--- src/rtl/seq_alu_flags_pkg.sv ---
// seq_alu_pkg: op encodings, FSM states and flag bundle shared by the sequential flag ALU
package seq_alu_pkg;
   localparam logic [1:0] OP_ADD = 2'b00;
   localparam logic [1:0] OP_SUB = 2'b01;
   localparam logic [1:0] OP_ADC = 2'b10;
   localparam logic [1:0] OP_SBB = 2'b11;
   typedef enum logic [1:0] {IDLE, RUN, DONE} state_t;
   typedef struct packed {
      logic s;
      logic zr;
      logic cy;
      logic p;
      logic v;
   } flags_t;
endpackage

--- src/rtl/seq_alu_flags_chunk_adder.sv ---
// chunk_adder: combinational CHUNK-bit a+b+cin
// ports: a, b, cin in; sum, cout, c_msb (carry into the top bit) out
module chunk_adder #(
   parameter int CHUNK = 4
) (
   input  logic [CHUNK-1:0] a,
   input  logic [CHUNK-1:0] b,
   input  logic             cin,
   output logic [CHUNK-1:0] sum,
   output logic             cout,
   output logic             c_msb
);
   logic [CHUNK:0] full;
   always_comb begin
      full  = {1'b0, a} + {1'b0, b} + (CHUNK+1)'(cin);
      sum   = full[CHUNK-1:0];
      cout  = full[CHUNK];
      c_msb = full[CHUNK-1] ^ a[CHUNK-1] ^ b[CHUNK-1];
   end
endmodule

--- src/rtl/seq_alu_flags.sv ---
// seq_alu_flags: multi-cycle ADD/SUB/ADC/SBB producing z and S/ZR/CY/P/V flags
// ports: clk, rst (async, active high); in_valid/in_ready, op, x, y accept an operation;
// out_valid/out_ready, z, s, zr, cy, p, v return the result.
// SEQ_ALU_AUX_CARRY_EN adds output ac (carry/borrow out of bit 3).
module seq_alu_flags
   import seq_alu_pkg::*;
#(
   parameter int WIDTH = 16,
   parameter int CHUNK = 4
) (
   input  logic             clk,
   input  logic             rst,
   input  logic             in_valid,
   output logic             in_ready,
   input  logic [1:0]       op,
   input  logic [WIDTH-1:0] x,
   input  logic [WIDTH-1:0] y,
   output logic             out_valid,
   input  logic             out_ready,
   output logic [WIDTH-1:0] z,
   output logic             s,
   output logic             zr,
   output logic             cy,
   output logic             p,
`ifdef SEQ_ALU_AUX_CARRY_EN
   output logic             v,
   output logic             ac
`else
   output logic             v
`endif
);
   localparam int N  = WIDTH / CHUNK;
   localparam int CW = (N > 1) ? $clog2(N) : 1;
   localparam int RW = WIDTH - CHUNK;
   state_t           state_q, state_d;
   logic [CW-1:0]    cnt_q, cnt_d;
   logic [WIDTH-1:0] xr_q, xr_d, yr_q, yr_d, z_q, z_d;
   logic [RW-1:0]    res_q, res_d;
   logic             carry_q, carry_d, sub_q, sub_d, cf_q, cf_d;
   flags_t           flags_q, flags_d;
   logic [CHUNK-1:0] sum;
   logic             cout, c_msb, last;
   logic [WIDTH-1:0] full;
   // Operands shift right one chunk per cycle so the adder always sees the low chunk;
   // finished slices shift in from the top of res_q.
   chunk_adder #(.CHUNK(CHUNK)) u_add (
      .a(xr_q[CHUNK-1:0]), .b(yr_q[CHUNK-1:0]), .cin(carry_q),
      .sum(sum), .cout(cout), .c_msb(c_msb)
   );
   assign full = {sum, res_q};
   assign last = cnt_q == CW'(N-1);
`ifdef SEQ_ALU_AUX_CARRY_EN
   localparam int AK = 3 % CHUNK;
   localparam int AC = 3 / CHUNK;
   logic [AK+1:0] aux_sum;
   logic          aux_now, aux_sel, ac_t_q, ac_t_d, ac_q, ac_d;
   assign aux_sum = {1'b0, xr_q[AK:0]} + {1'b0, yr_q[AK:0]} + (AK+2)'(carry_q);
   assign aux_now = aux_sum[AK+1] ^ sub_q;
   assign aux_sel = cnt_q == CW'(AC);
   assign ac      = ac_q;
`endif
   always_comb begin
      state_d = state_q;
      cnt_d   = cnt_q;
      xr_d    = xr_q;
      yr_d    = yr_q;
      res_d   = res_q;
      carry_d = carry_q;
      sub_d   = sub_q;
      cf_d    = cf_q;
      z_d     = z_q;
      flags_d = flags_q;
`ifdef SEQ_ALU_AUX_CARRY_EN
      ac_t_d  = ac_t_q;
      ac_d    = ac_q;
`endif
      case (state_q)
         IDLE: if (in_valid) begin
            xr_d    = x;
            yr_d    = op[0] ? ~y : y;
            sub_d   = op[0];
            carry_d = (op == OP_ADD) ? 1'b0 : (op == OP_SUB) ? 1'b1 : (op == OP_ADC) ? cf_q : ~cf_q;
            cnt_d   = '0;
            state_d = RUN;
         end
         RUN: begin
            xr_d    = xr_q >> CHUNK;
            yr_d    = yr_q >> CHUNK;
            res_d   = full[WIDTH-1:CHUNK];
            carry_d = cout;
            cnt_d   = cnt_q + CW'(1);
`ifdef SEQ_ALU_AUX_CARRY_EN
            ac_t_d  = aux_sel ? aux_now : ac_t_q;
`endif
            if (last) begin
               z_d     = full;
               flags_d = {full[WIDTH-1], ~|full, cout ^ sub_q, ~^full, c_msb ^ cout};
               state_d = DONE;
`ifdef SEQ_ALU_AUX_CARRY_EN
               ac_d    = aux_sel ? aux_now : ac_t_q;
`endif
            end
         end
         DONE: if (out_ready) begin
            cf_d    = flags_q.cy;
            state_d = IDLE;
         end
         default: state_d = IDLE;
      endcase
   end
   always_ff @(posedge clk or posedge rst) begin
      if (rst) begin
         state_q <= IDLE;
         cnt_q   <= '0;
         xr_q    <= '0;
         yr_q    <= '0;
         res_q   <= '0;
         carry_q <= 1'b0;
         sub_q   <= 1'b0;
         cf_q    <= 1'b0;
         z_q     <= '0;
         flags_q <= '0;
`ifdef SEQ_ALU_AUX_CARRY_EN
         ac_t_q  <= 1'b0;
         ac_q    <= 1'b0;
`endif
      end else begin
         state_q <= state_d;
         cnt_q   <= cnt_d;
         xr_q    <= xr_d;
         yr_q    <= yr_d;
         res_q   <= res_d;
         carry_q <= carry_d;
         sub_q   <= sub_d;
         cf_q    <= cf_d;
         z_q     <= z_d;
         flags_q <= flags_d;
`ifdef SEQ_ALU_AUX_CARRY_EN
         ac_t_q  <= ac_t_d;
         ac_q    <= ac_d;
`endif
      end
   end
   assign in_ready           = state_q == IDLE;
   assign out_valid          = state_q == DONE;
   assign z                  = z_q;
   assign {s, zr, cy, p, v}  = flags_q;
endmodule
--- config.mk ---
export PLATFORM = ihp-sg13g2
export DESIGN_NAME = seq_alu_flags
export DESIGN_NICKNAME = d
export VERILOG_FILES = /design/src/rtl/seq_alu_flags_pkg.sv /design/src/rtl/seq_alu_flags_chunk_adder.sv /design/src/rtl/seq_alu_flags.sv
export SDC_FILE = /design/constraint.sdc
export NUM_CORES = 1
export LEC_CHECK = 0
export BUFFER_PORTS_ARGS = -buffer_cell sg13g2_buf_4
export CAP_MARGIN = 20
export CORE_MARGIN = 20
export CORE_UTILIZATION = 55
export DETAILED_ROUTE_END_ITERATION = 12
export PLACE_DENSITY = 0.91
export RECOVER_POWER = 25
export SLEW_MARGIN = 30
export SYNTH_ARGS = -nofsm -noshare
export SYNTH_HDL_FRONTEND = slang
export SYNTH_SLANG_ARGS = --single-unit
--- constraint.sdc ---
create_clock -name clk -period 3.1 [get_ports clk]
set_clock_uncertainty 0.2 [all_clocks]
set_input_delay 0.62 -clock clk [delete_from_list [all_inputs] [get_ports clk]]
set_output_delay 0.62 -clock clk [all_outputs]
set_load 0.02 [all_outputs]
* After elaboration in Yosys (flattened, before gate mapping)
Cells that the tools add are included.
** Operators by class
- Add/subtract/negate cells :: 3
- Divide/modulo/power cells :: 0
- $lt $le $gt $ge :: 0
- Reduce and logical (&&, ||, !) cells :: 11
- Equal/unequal tests :: 8
- $mul :: 0
- Bitwise gates (word level) :: 6
- Shifts and indexed selects :: 0
- Multiplexer cells :: 16
** Operators with widths (number)
- $pmux 16 s2 :: 2
- $mux 16 :: 3
- $not 16->16 :: 1
- $reduce_or 16->1 :: 1
- $reduce_xnor 16->1 :: 1
- $mux 2 :: 4
- $reduce_and 2->1 :: 4
- $eq 2x2->1 const B :: 3
- $pmux 2 s3 :: 1
- $add 4x4->5 :: 1
- $add 5x1->5 :: 1
- $eq 2x1->1 const B :: 2
- $logic_not 2->1 :: 2
- $mux 1 :: 4
- $ne 2x2->1 const B :: 2
- $pmux 2 s2 :: 1
- $xor 1x1->1 :: 4
- $reduce_and 3->1 :: 1
- $add 2x1->2 const B :: 1
- $ne 2x1->1 const B :: 1
- $pmux 1 s2 :: 1
- $reduce_bool 2->1 :: 1
- $logic_not 1->1 :: 1
- $not 1->1 :: 1
** Storage, ports and cells
- Flip-flop bits (word level) :: 72
- Memory bits (read-only) :: 0
- Memories :: 0
- Input port bits :: 38
- Bits in latches :: 0
- Bits in writable memories :: 0
- Word-level logic and storage cells :: 58
- Output and inout port bits :: 23

* Longest topological paths before layout
Gate-level depths: netlist (run 1).
- Depth after elaboration :: 6
- Mapped depth :: 7
- Depth with buffers taken out :: 7

* By module
Synthesis (run 1) repeated with hierarchy kept, for this count alone.
** Second synthesis, totals
- Cells, all modules :: 332
- Area, all modules :: 6335.0 um^2
** Modules (own cells, without submodules)
- seq_alu_flags :: area an instance 6091.9 um^2, cells each 310, times used 1, seq. area each 3478.2 um^2
- chunk_adder :: area an instance 243.1 um^2, cells each 22, times used 1, seq. area each 0.0 um^2

* Least setup slack after synthesis (run 1)
No wires, ideal clock.
- Path kind :: input-to-reg
- Start point :: input port op[0]
- End point :: register yr_q[10]
- Stages :: 5
- Required time :: 2.770 ns
- Arrival time :: 1.359 ns
- Setup slack :: 1.411 ns
- Buffers on the path :: 2
- Setup time :: 0.130 ns
- Cells stage by stage :: buf_1 -> buf_1 -> xnor2_1 -> a21o_1 -> a22oi_1
** On the way
- Cells in the longest elaborated chain, start to end :: 3
** RTL lines
- start, declared :: line seq_alu_flags.sv:15 : input logic [1:0] op,
- $mux 16 :: line seq_alu_flags.sv:80 : yr_d = op[0] ? ~y : y;
- $mux 16 :: line seq_alu_flags.sv:78 : IDLE: if (in_valid) begin
- $pmux 16 s2 :: line seq_alu_flags.sv:77 : case (state_q)
- end signal, assigned :: line seq_alu_flags.sv:131 : yr_q <= yr_d;
- end, declared :: line seq_alu_flags.sv:37 : logic [WIDTH-1:0] xr_q, xr_d, yr_q, yr_d, z_q, z_d;
No other way between the ends. The select of a mux whose other input is x is not followed.
A chain may end at the register's enable or synchronous reset.

* Worst setup path after layout (run 1)
- Start point :: register state_q[1]
- End point :: output port out_valid
** On the way
- Cells in the longest elaborated chain, start to end :: 1
** RTL lines
- start, declared :: line seq_alu_flags.sv:35 : state_t state_q, state_d;
- start signal, assigned :: line seq_alu_flags.sv:128 : state_q <= state_d;
- $eq 2x2->1 :: line seq_alu_flags.sv:145 : assign out_valid = state_q == DONE;
- end, declared :: line seq_alu_flags.sv:18 : output logic out_valid,
No other way between the ends.

==> summary.txt, run 1 <==
Outcome - complete, but fails checks
Failing checks - max-fanout violations
Die H - 146.8 µm
Vias post-DR - 2633
Clock tree from TritonCTS - built
Vias in the first global route - 2715
Buf/Inv on CP - 3
Fraction of layout cells with a size suffix above 1 - 17.78%
Most frequent cells in the layout - dfrbpq_1, buf_4, xnor2_1
CP peak stage delay - 0.21 ns
Register area share after synthesis - 55.46%
Post-Syn Nets - 373
Initial Util - 57.67%
Worst setup path class - reg2out
H-tree lvl count - 4
Mapped cell area - 0.006272 mm²
Grt ovf - 0
DR WL/cell - 26.67 µm
First-pass GRT wire length - 18220 µm
Final setup violation count - 0
Setup crit start kind - flop
Syn_area_per_cell - 18.72 µm²
Crit path required time - 2.28 ns
Arr. time, crit path - 1.24 ns
Input/output buffers - 60
Crit path time final - 2.060 ns
Post-route DRC - 0
Leakage power - 259.6 nW
Root Driver - buf_4
DRT iter0 DRCs - 161
Commonest non-fill, non-tap cell in the layout - dfrbpq_1
Num tapcells - 0
Syn. warnings - 1
Worst Hold Class - reg2reg
Power Density - 565.5 mW/mm²
# nets final - 464
Slew Limit Headroom - 85.43%
Post-route ant nets - 0
Synth Instances - 335
Number of synthesized register bits - 71
CTS buffer count - 17
Yosys top cell area share - 55.46%
Worst Tran Pin Value - 0.3654 ns
CP delay by family, top - buffers and inverters
Cells along the critical path - buf_1 -> inv_1 -> nor2_1 -> buf_4
Clk buf depth - 2
Die area - 0.02155 mm²
I/O Pins - 61
Final hold vios - 0
Core ar. - 0.01088 mm²
Max-slew violation count - 0
First-pass DRT Iterations - 4
Post_cts resized - 0
Skew-Pair Late Insertion Delay - 0.33 ns
Dominant cell type by area after synthesis - dfrbpq_1
Max-cap violation count - 0
Distinct cell type count after synthesis - 24
Largest net degree at the start of global routing - 17
Via density - 6.081
Clock sink total - 71
Cts hold-fix bufs - 0
Dpl ws - 1.144 ns
Area grow syn2layout - 22.27%
CP max-delay cell - dfrbpq_1
Final GP Congestion - 0.5415
Final sum of negative setup slack - 0 ns
Initial antenna violation count - 0
Setup ws final - 1.040 ns
Max-fanout violation count - 1
RSZ-0062 raised after global routing - no
Final Cycle Share - 66.44%
Max IR drop VDD - 0.007710 V
Synth top area cells - dfrbpq_1, mux2_1, xnor2_1
Hpwl dp - 8806 µm
Die X - 146.8 µm
Post-CTS Setup Repair Bufs - 0
Global-route usage over all layers - 7.612%
Routed wire length - 11550 µm
Max Clock Freq - 0.4855 GHz
CP Max Fanout - 8
Setup crit end kind - output pin
CTS clk-pin slew, worst paths - 0.03 ns
Row count - 27
Antenna fix cells - 0
==> tightest hold or removal path: cells and delay by family, from the launching register on <==
| kind | cells | cell delay [ns] |
|---|---|---|
| AO/OA/AOI/OAI | 1 | 0.04 |
| flip-flops | 1 | 0.18 |
| AND/OR/NAND/NOR | 1 | 0.04 |
==> flip-flops by register name, summed over array words and instances (netlist names) <==
name / count
res_q: 12
zr: 1
cf_q: 1
p: 1
cnt_q: 2
carry_q: 1
yr_q: 16
z: 16
state_q: 2
xr_q: 16
sub_q: 1
cy: 1
v: 1
==> cell type report <==
type | count | area (µm²)
Inverter | 20 | 108.9
Clock inverter | 9 | 48.99
Multi-Input combinational cell | 224 | 2538
Sequential cell | 71 | 3478
Clock buffer | 17 | 391.9
Timing Repair Buffer | 92 | 1103
Fill cell | 482 | 3206
==> metrics by stage <==
| stage | cells | util, % | instance area (µm²) | hold slack [ns] | power (W) |
|---|---|---|---|---|---|
| floorplan | 335 | - | 6272 | 0.06156 | 0.003214 |
| global placement | 407 | 66.47 | 7229 | 0.07071 | 0.003604 |
| detailed placement | 407 | 66.47 | 7229 | 0.07580 | 0.003688 |
| CTS | 433 | 70.52 | 7669 | 0.08496 | 0.004359 |
| global route | 433 | 70.52 | 7669 | 0.1070 | 0.004576 |
| finish | 433 | 70.52 | 7669 | 0.08254 | 0.004337 |
==> cells by family after synthesis <==
| group | count (synthesis) | share of synthesized area [%] |
|---|---|---|
| compound gates | 75 | 12.08 |
| xor+xnor | 40 | 9.258 |
| buf+inv | 40 | 4.079 |
| flops | 71 | 55.46 |
| mux | 30 | 8.679 |
| simple gates | 79 | 10.44 |
==> cells in the mapped netlist <==
cell,n
a21oi_1,23
buf_2,1
a21o_2,1
nand3_1,4
or2_1,1
a22oi_1,17
nand2_1,27
a21o_1,10
o21ai_1,23
inv_1,20
xor2_1,3
and2_1,15
nor2b_1,7
nand2b_1,1
and3_1,1
xnor2_1,37
nor4_1,4
mux2_1,30
nand4_1,1
a221oi_1,1
nor3_1,4
buf_1,19
dfrbpq_1,71
nor2_1,14
==> power breakdown <==
group          internal [W]  switching [W]
combinational      0.000830       0.000814
sequential          0.00184       0.000207
clock              0.000397       0.000250
total               0.00307        0.00127
==> per-layer routing <==
metal   vias up  GRT usage, %  wire, µm
Metal1     1380             -         -
Metal2     1198         20.71      6585
Metal3       55         10.96      4672
Metal4        0             0       292
Metal5        -             0         0
==> worst paths after layout <==
check                            from        end  slack, ns  cells past startpoint
max                        state_q[1]  out_valid       1.04                      4
min                           xr_q[4]    xr_q[4]       0.08                      2
max reg2reg                state_q[1]    xr_q[1]       1.26                      8
min reg2reg                   xr_q[4]    xr_q[4]       0.08                      2
max in group asynchronous         rst   res_q[5]       1.62                      4
min in group asynchronous         rst    xr_q[6]       0.53                      2
(Power assumes the default switching activity.)
==> inputs of run 2 (changes only) <==
- clock period: 3.1 -> 2.1 ns (I/O delays scaled with it)
==> summary.txt, run 2 (synthesized netlist as in run 1, its figures left out) <==
First-pass DRT Iterations - 4
Final sum of negative setup slack - 0 ns
Post-route DRC - 0
Crit path time final - 1.648 ns
Routed wire length - 11050 µm
Post_cts resized - 0
Slew Limit Headroom - 88.22%
I/O Pins - 61
Max-slew violation count - 0
DRT Metal2 WL - 6133 µm
Leakage power - 257.4 nW
Number of fill cells - 475
Cts hold-fix bufs - 0
Final setup violation count - 0
# nets final - 469
Design area - 0.007709 mm²
Root Driver - buf_4
Largest net degree at the start of global routing - 17
Core ar. - 0.01088 mm²
Commonest non-fill, non-tap cell in the layout - dfrbpq_1
Clock sink total - 71
First-pass GRT wire length - 17450 µm
Die X - 146.8 µm
Die H - 146.8 µm
Top Usage Layer GRT - Metal2
Metal4 Resource Use GR - 0%
Global-route usage over all layers - 7.357%
Max-fanout violation count - 1
Input/output buffers - 60
Antenna fix cells - 0
Initial antenna violation count - 0
Crit path required time - 1.48 ns
Clk buf depth - 2
Reg2reg start - carry_q
CP Max Fanout - 8
Post-CTS Setup Repair Bufs - 0
Max-cap violation count - 0
Min-delay src - x[13]
Multi-input logic area - 0.002538 mm²
WL Metal3 - 4542 µm
Via density - 5.947
Vias post-DR - 2605
Arr. time, crit path - 1.03 ns
Row count - 27
Num tapcells - 0
Max IR drop VDD - 0.01005 V
Vias in the first global route - 2648
Placed instance area - 0.007270 mm²
Final Cycle Share - 78.50%
Area grow syn2layout - 22.91%
Post-route ant nets - 0
Max Clock Freq - 0.6066 GHz
Final hold vios - 0
Failing checks - max-fanout violations
Power Density - 831.8 mW/mm²
Worst Hold Class - in2reg
Global Route Metal3 Usage - 10.93%
Crit. Startpoint - state_q[1]
Clock tree from TritonCTS - built
Worst setup path class - reg2out
Initial Util - 57.67%
Reg area - 0.003478 mm²
Setup crit end kind - output pin
Worst Tran Pin Value - 0.2953 ns
DRT iter0 DRCs - 150
Setup crit start kind - flop
Final GP Congestion - 0.5378
Final core utilization - 70.89%
Outcome - complete, but fails checks
Grt ovf - 0
CTS buffer count - 17
Skew-Pair Late Insertion Delay - 0.34 ns
RSZ-0062 raised after global routing - no
Metal2 usage - 19.57%
Hpwl dp - 8678 µm
CTS clk-pin slew, worst paths - 0.03 ns
Die area - 0.02155 mm²
Metal4 routed WL - 348 µm
DR WL/cell - 25.22 µm
Fraction of layout cells with a size suffix above 1 - 18.04%
Most frequent cells in the layout - dfrbpq_1, buf_4, xnor2_1
H-tree lvl count - 4
-- run 2: cell types whose count changed in the layout (fill, tap and decap cells not counted) --
cell and delta:
buf_1 +3, buf_2 +2
-- run 2: final cells by class --
class / count / share of cell area [%]
clock buffer: 17 / 5.084
multi-input combinational: 224 / 32.93
clock inverter: 9 / 0.6354
inverter: 20 / 1.412
sequential: 71 / 45.12
timing repair buffer: 97 / 14.83
-- run 2: report_power, final --
group,internal [W],switching [W]
Clock,0.000587,0.000364
Sequential,0.00271,0.000303
Combinational,0.00124,0.00121
Total,0.00454,0.00188
-- run 2: through the flow --
step	hold slack (ns)	worst slack (ns)	instances	power [W]
after floorplan	0.06156	0.03440	335	0.004745
after global placement	0.07031	0.5415	412	0.005324
after detailed placement	0.07874	0.4994	412	0.005483
after CTS	0.04276	0.4399	438	0.006450
after global routing	0.04444	0.3707	438	0.006759
final	0.06247	0.4515	438	0.006412
-- run 2: worst paths after layout --
kind                              end  slack (ns)  depth (start not counted)
min in group asynchronous     xr_q[2]        0.36                          2
max in group asynchronous  state_q[1]        0.85                          4
setup reg to reg                    p        0.48                          7
setup / recovery            out_valid        0.45                          3
hold / removal               xr_q[13]        0.06                          3
hold reg to reg               xr_q[5]        0.09                          2
-- run 2: layer usage --
metal | up-vias | share of wire (%)
Metal1 | 1395 | -
Metal2 | 1147 | 56
Metal3 | 60 | 41
Metal4 | 3 | 3.2
Metal5 | - | 0.20
-- run 2: critical path, stage by stage, from the launching register on --
cell	delay [ns]
dfrbpq_1	0.22
inv_1	0.15
nor2_1	0.17
buf_4	0.15
==> inputs of run 3 (changes only) <==
- ABC_AREA: not set -> 1
- clock period: 2.1 -> 1.6 ns (I/O delays scaled with it)
==> summary.txt, run 3 <==
CP peak stage delay - 0.25 ns
Core ar. - 0.01092 mm²
Skew-Pair Late Insertion Delay - 0.34 ns
Synth cell count leaders - dfrbpq_1, o21ai_1, nand2_1, inv_1, a21oi_1
Most frequent cell on the critical path - nand2_1
Setup crit end kind - flop
Global-route usage over all layers - 7.757%
Area grow syn2layout - 26.72%
Number of fill cells - 470
Fraction of layout cells with a size suffix above 1 - 16.93%
Initial antenna violation count - 0
Slew Limit Headroom - 90.72%
Crit path time final - 1.449 ns
Clock tree from TritonCTS - built
Largest net degree at the start of global routing - 17
Distinct cell type count after synthesis - 22
Post-Syn Nets - 432
Arr. time, crit path - 1.47 ns
Vias in the first global route - 2970
RSZ-0062 raised after global routing - no
Input/output buffers - 60
Register area share after synthesis - 54.96%
Worst setup path class - reg2reg
Via density - 5.706
H-tree lvl count - 4
Clk buf depth - 2
DR WL/cell - 22.75 µm
Cells along the critical path - xor2_1 -> xnor2_1 -> xor2_1 -> nand2_1 -> nand2_1 -> nand2b_1 -> nand2_1 -> inv_1 -> nand2_1 -> nand3_1 -> nand2_1
Final setup violation count - 0
Syn. warnings - 1
Synth Instances - 394
Root Driver - buf_4
I/O Pins - 61
CTS clk-pin slew, worst paths - 0.03 ns
Final Cycle Share - 90.56%
Yosys top cell area share - 54.96%
CP max-delay cell - dfrbpq_1
Crit path required time - 1.62 ns
Final GP Congestion - 0.5432
Dominant cell type by area after synthesis - dfrbpq_1
Final sum of negative setup slack - 0 ns
Max-slew violation count - 0
Max-cap violation count - 0
Worst Hold Class - in2reg
Clock sink total - 71
CTS buffer count - 17
Post-route DRC - 0
Failing checks - max-fanout violations
Most frequent cell after synthesis - dfrbpq_1
Hpwl dp - 8960 µm
DRT iter0 DRCs - 198
Row count - 27
Vias post-DR - 2933
Mapped cell area - 0.006329 mm²
Grt ovf - 0
Die X - 147.3 µm
Number of synthesized register bits - 71
Syn_area_per_cell - 16.06 µm²
Synth Flop Type - dfrbpq_1
Commonest non-fill, non-tap cell in the layout - dfrbpq_1
First-pass DRT Iterations - 4
Die area - 0.02169 mm²
First-pass GRT wire length - 18690 µm
Max Clock Freq - 0.6902 GHz
Most frequent cells in the layout - dfrbpq_1, o21ai_1, buf_4
Post-route ant nets - 0
Synth top area cells - dfrbpq_1, o21ai_1, nand2_1
Num tapcells - 0
CP Max Fanout - 5
Setup crit start kind - flop
Outcome - complete, but fails checks
Initial Util - 57.93%
Routed wire length - 11700 µm
Max-fanout violation count - 1
Antenna fix cells - 0
Final hold vios - 0
# nets final - 545
Die H - 147.3 µm
Worst Tran Pin Value - 0.2327 ns
==> run 3: worst paths after layout <==
check	startpoint	end	slack (ns)	depth (start not counted)
setup / recovery	res_q[9]	p	0.15	11
min in group asynchronous	rst	z[8]	0.26	2
hold reg to reg	zr	zr	0.09	2
max in group asynchronous	rst	yr_q[2]	0.42	4
setup reg to reg	res_q[9]	p	0.15	11
hold / removal	x[7]	xr_q[7]	0.01	3
==> run 3: layer usage <==
layer | track usage, % | wire length [µm] | share of wire [%] | up-vias
Metal4 | 0.1070 | 304 | 2.6 | 0
Metal2 | 20.09 | 6364 | 54 | 1300
Metal5 | 0 | 0 | 0 | -
Metal1 | - | - | - | 1565
Metal3 | 11.85 | 5027 | 43 | 68
==> run 3: worst max-delay path: cells and delay by family (launching register included) <==
kind	cells	cell delay, ns
simple gates	7	0.38
buf+inv	1	0.04
flops	1	0.25
xor+xnor	3	0.47
==> run 3: logic make-up (layout without fill, tap and decap cells) <==
kind of cell / Yosys count / in the layout / share of synthesized area, %
compound gates: 103 / 103 / 14.79
xor+xnor: 36 / 36 / 8.257
buf+inv: 65 / 185 / 6.279
flops: 71 / 71 / 54.96
mux: 5 / 5 / 1.433
simple gates: 114 / 114 / 14.28
==> run 3: what timing repair did <==
item / in CTS / in global routing
setup endpoints to repair: 0 / 3
setup buffers: 0 / 0
endpoints found under the hold margin: 11 / 3
hold buffers: 11 / 3
gates resized for setup: 0 / 1
==> run 3: final cells by class <==
type	instances	area, µm²	share of cell area, %
clock inverters	9	48.99	0.6109
repair buffers	114	1399	17.44
flip-flops and latches	71	3478	43.37
clock buffers	17	391.9	4.887
inverters	45	248.6	3.100
multi-input cells	258	2453	30.59
==> run 3: stage by stage <==
step	hold WS (ns)	instance area, µm²	util, %	setup WS, ns	cells
final	0.01446	8020	73.41	0.1511	514
after global placement	0.07917	7357	67.35	0.2411	474
after detailed placement	0.08859	7357	67.35	0.1596	474
after global routing	0.001058	8020	73.41	0.03211	514
after floorplan	0.06984	6330	-	0.2560	394
after CTS	0.004380	7978	73.03	0.1523	511
Power of run 3 is left out: the tool's default activity adds up to more than one toggle a clock period on the data nets, which glitch-free logic cannot reach.
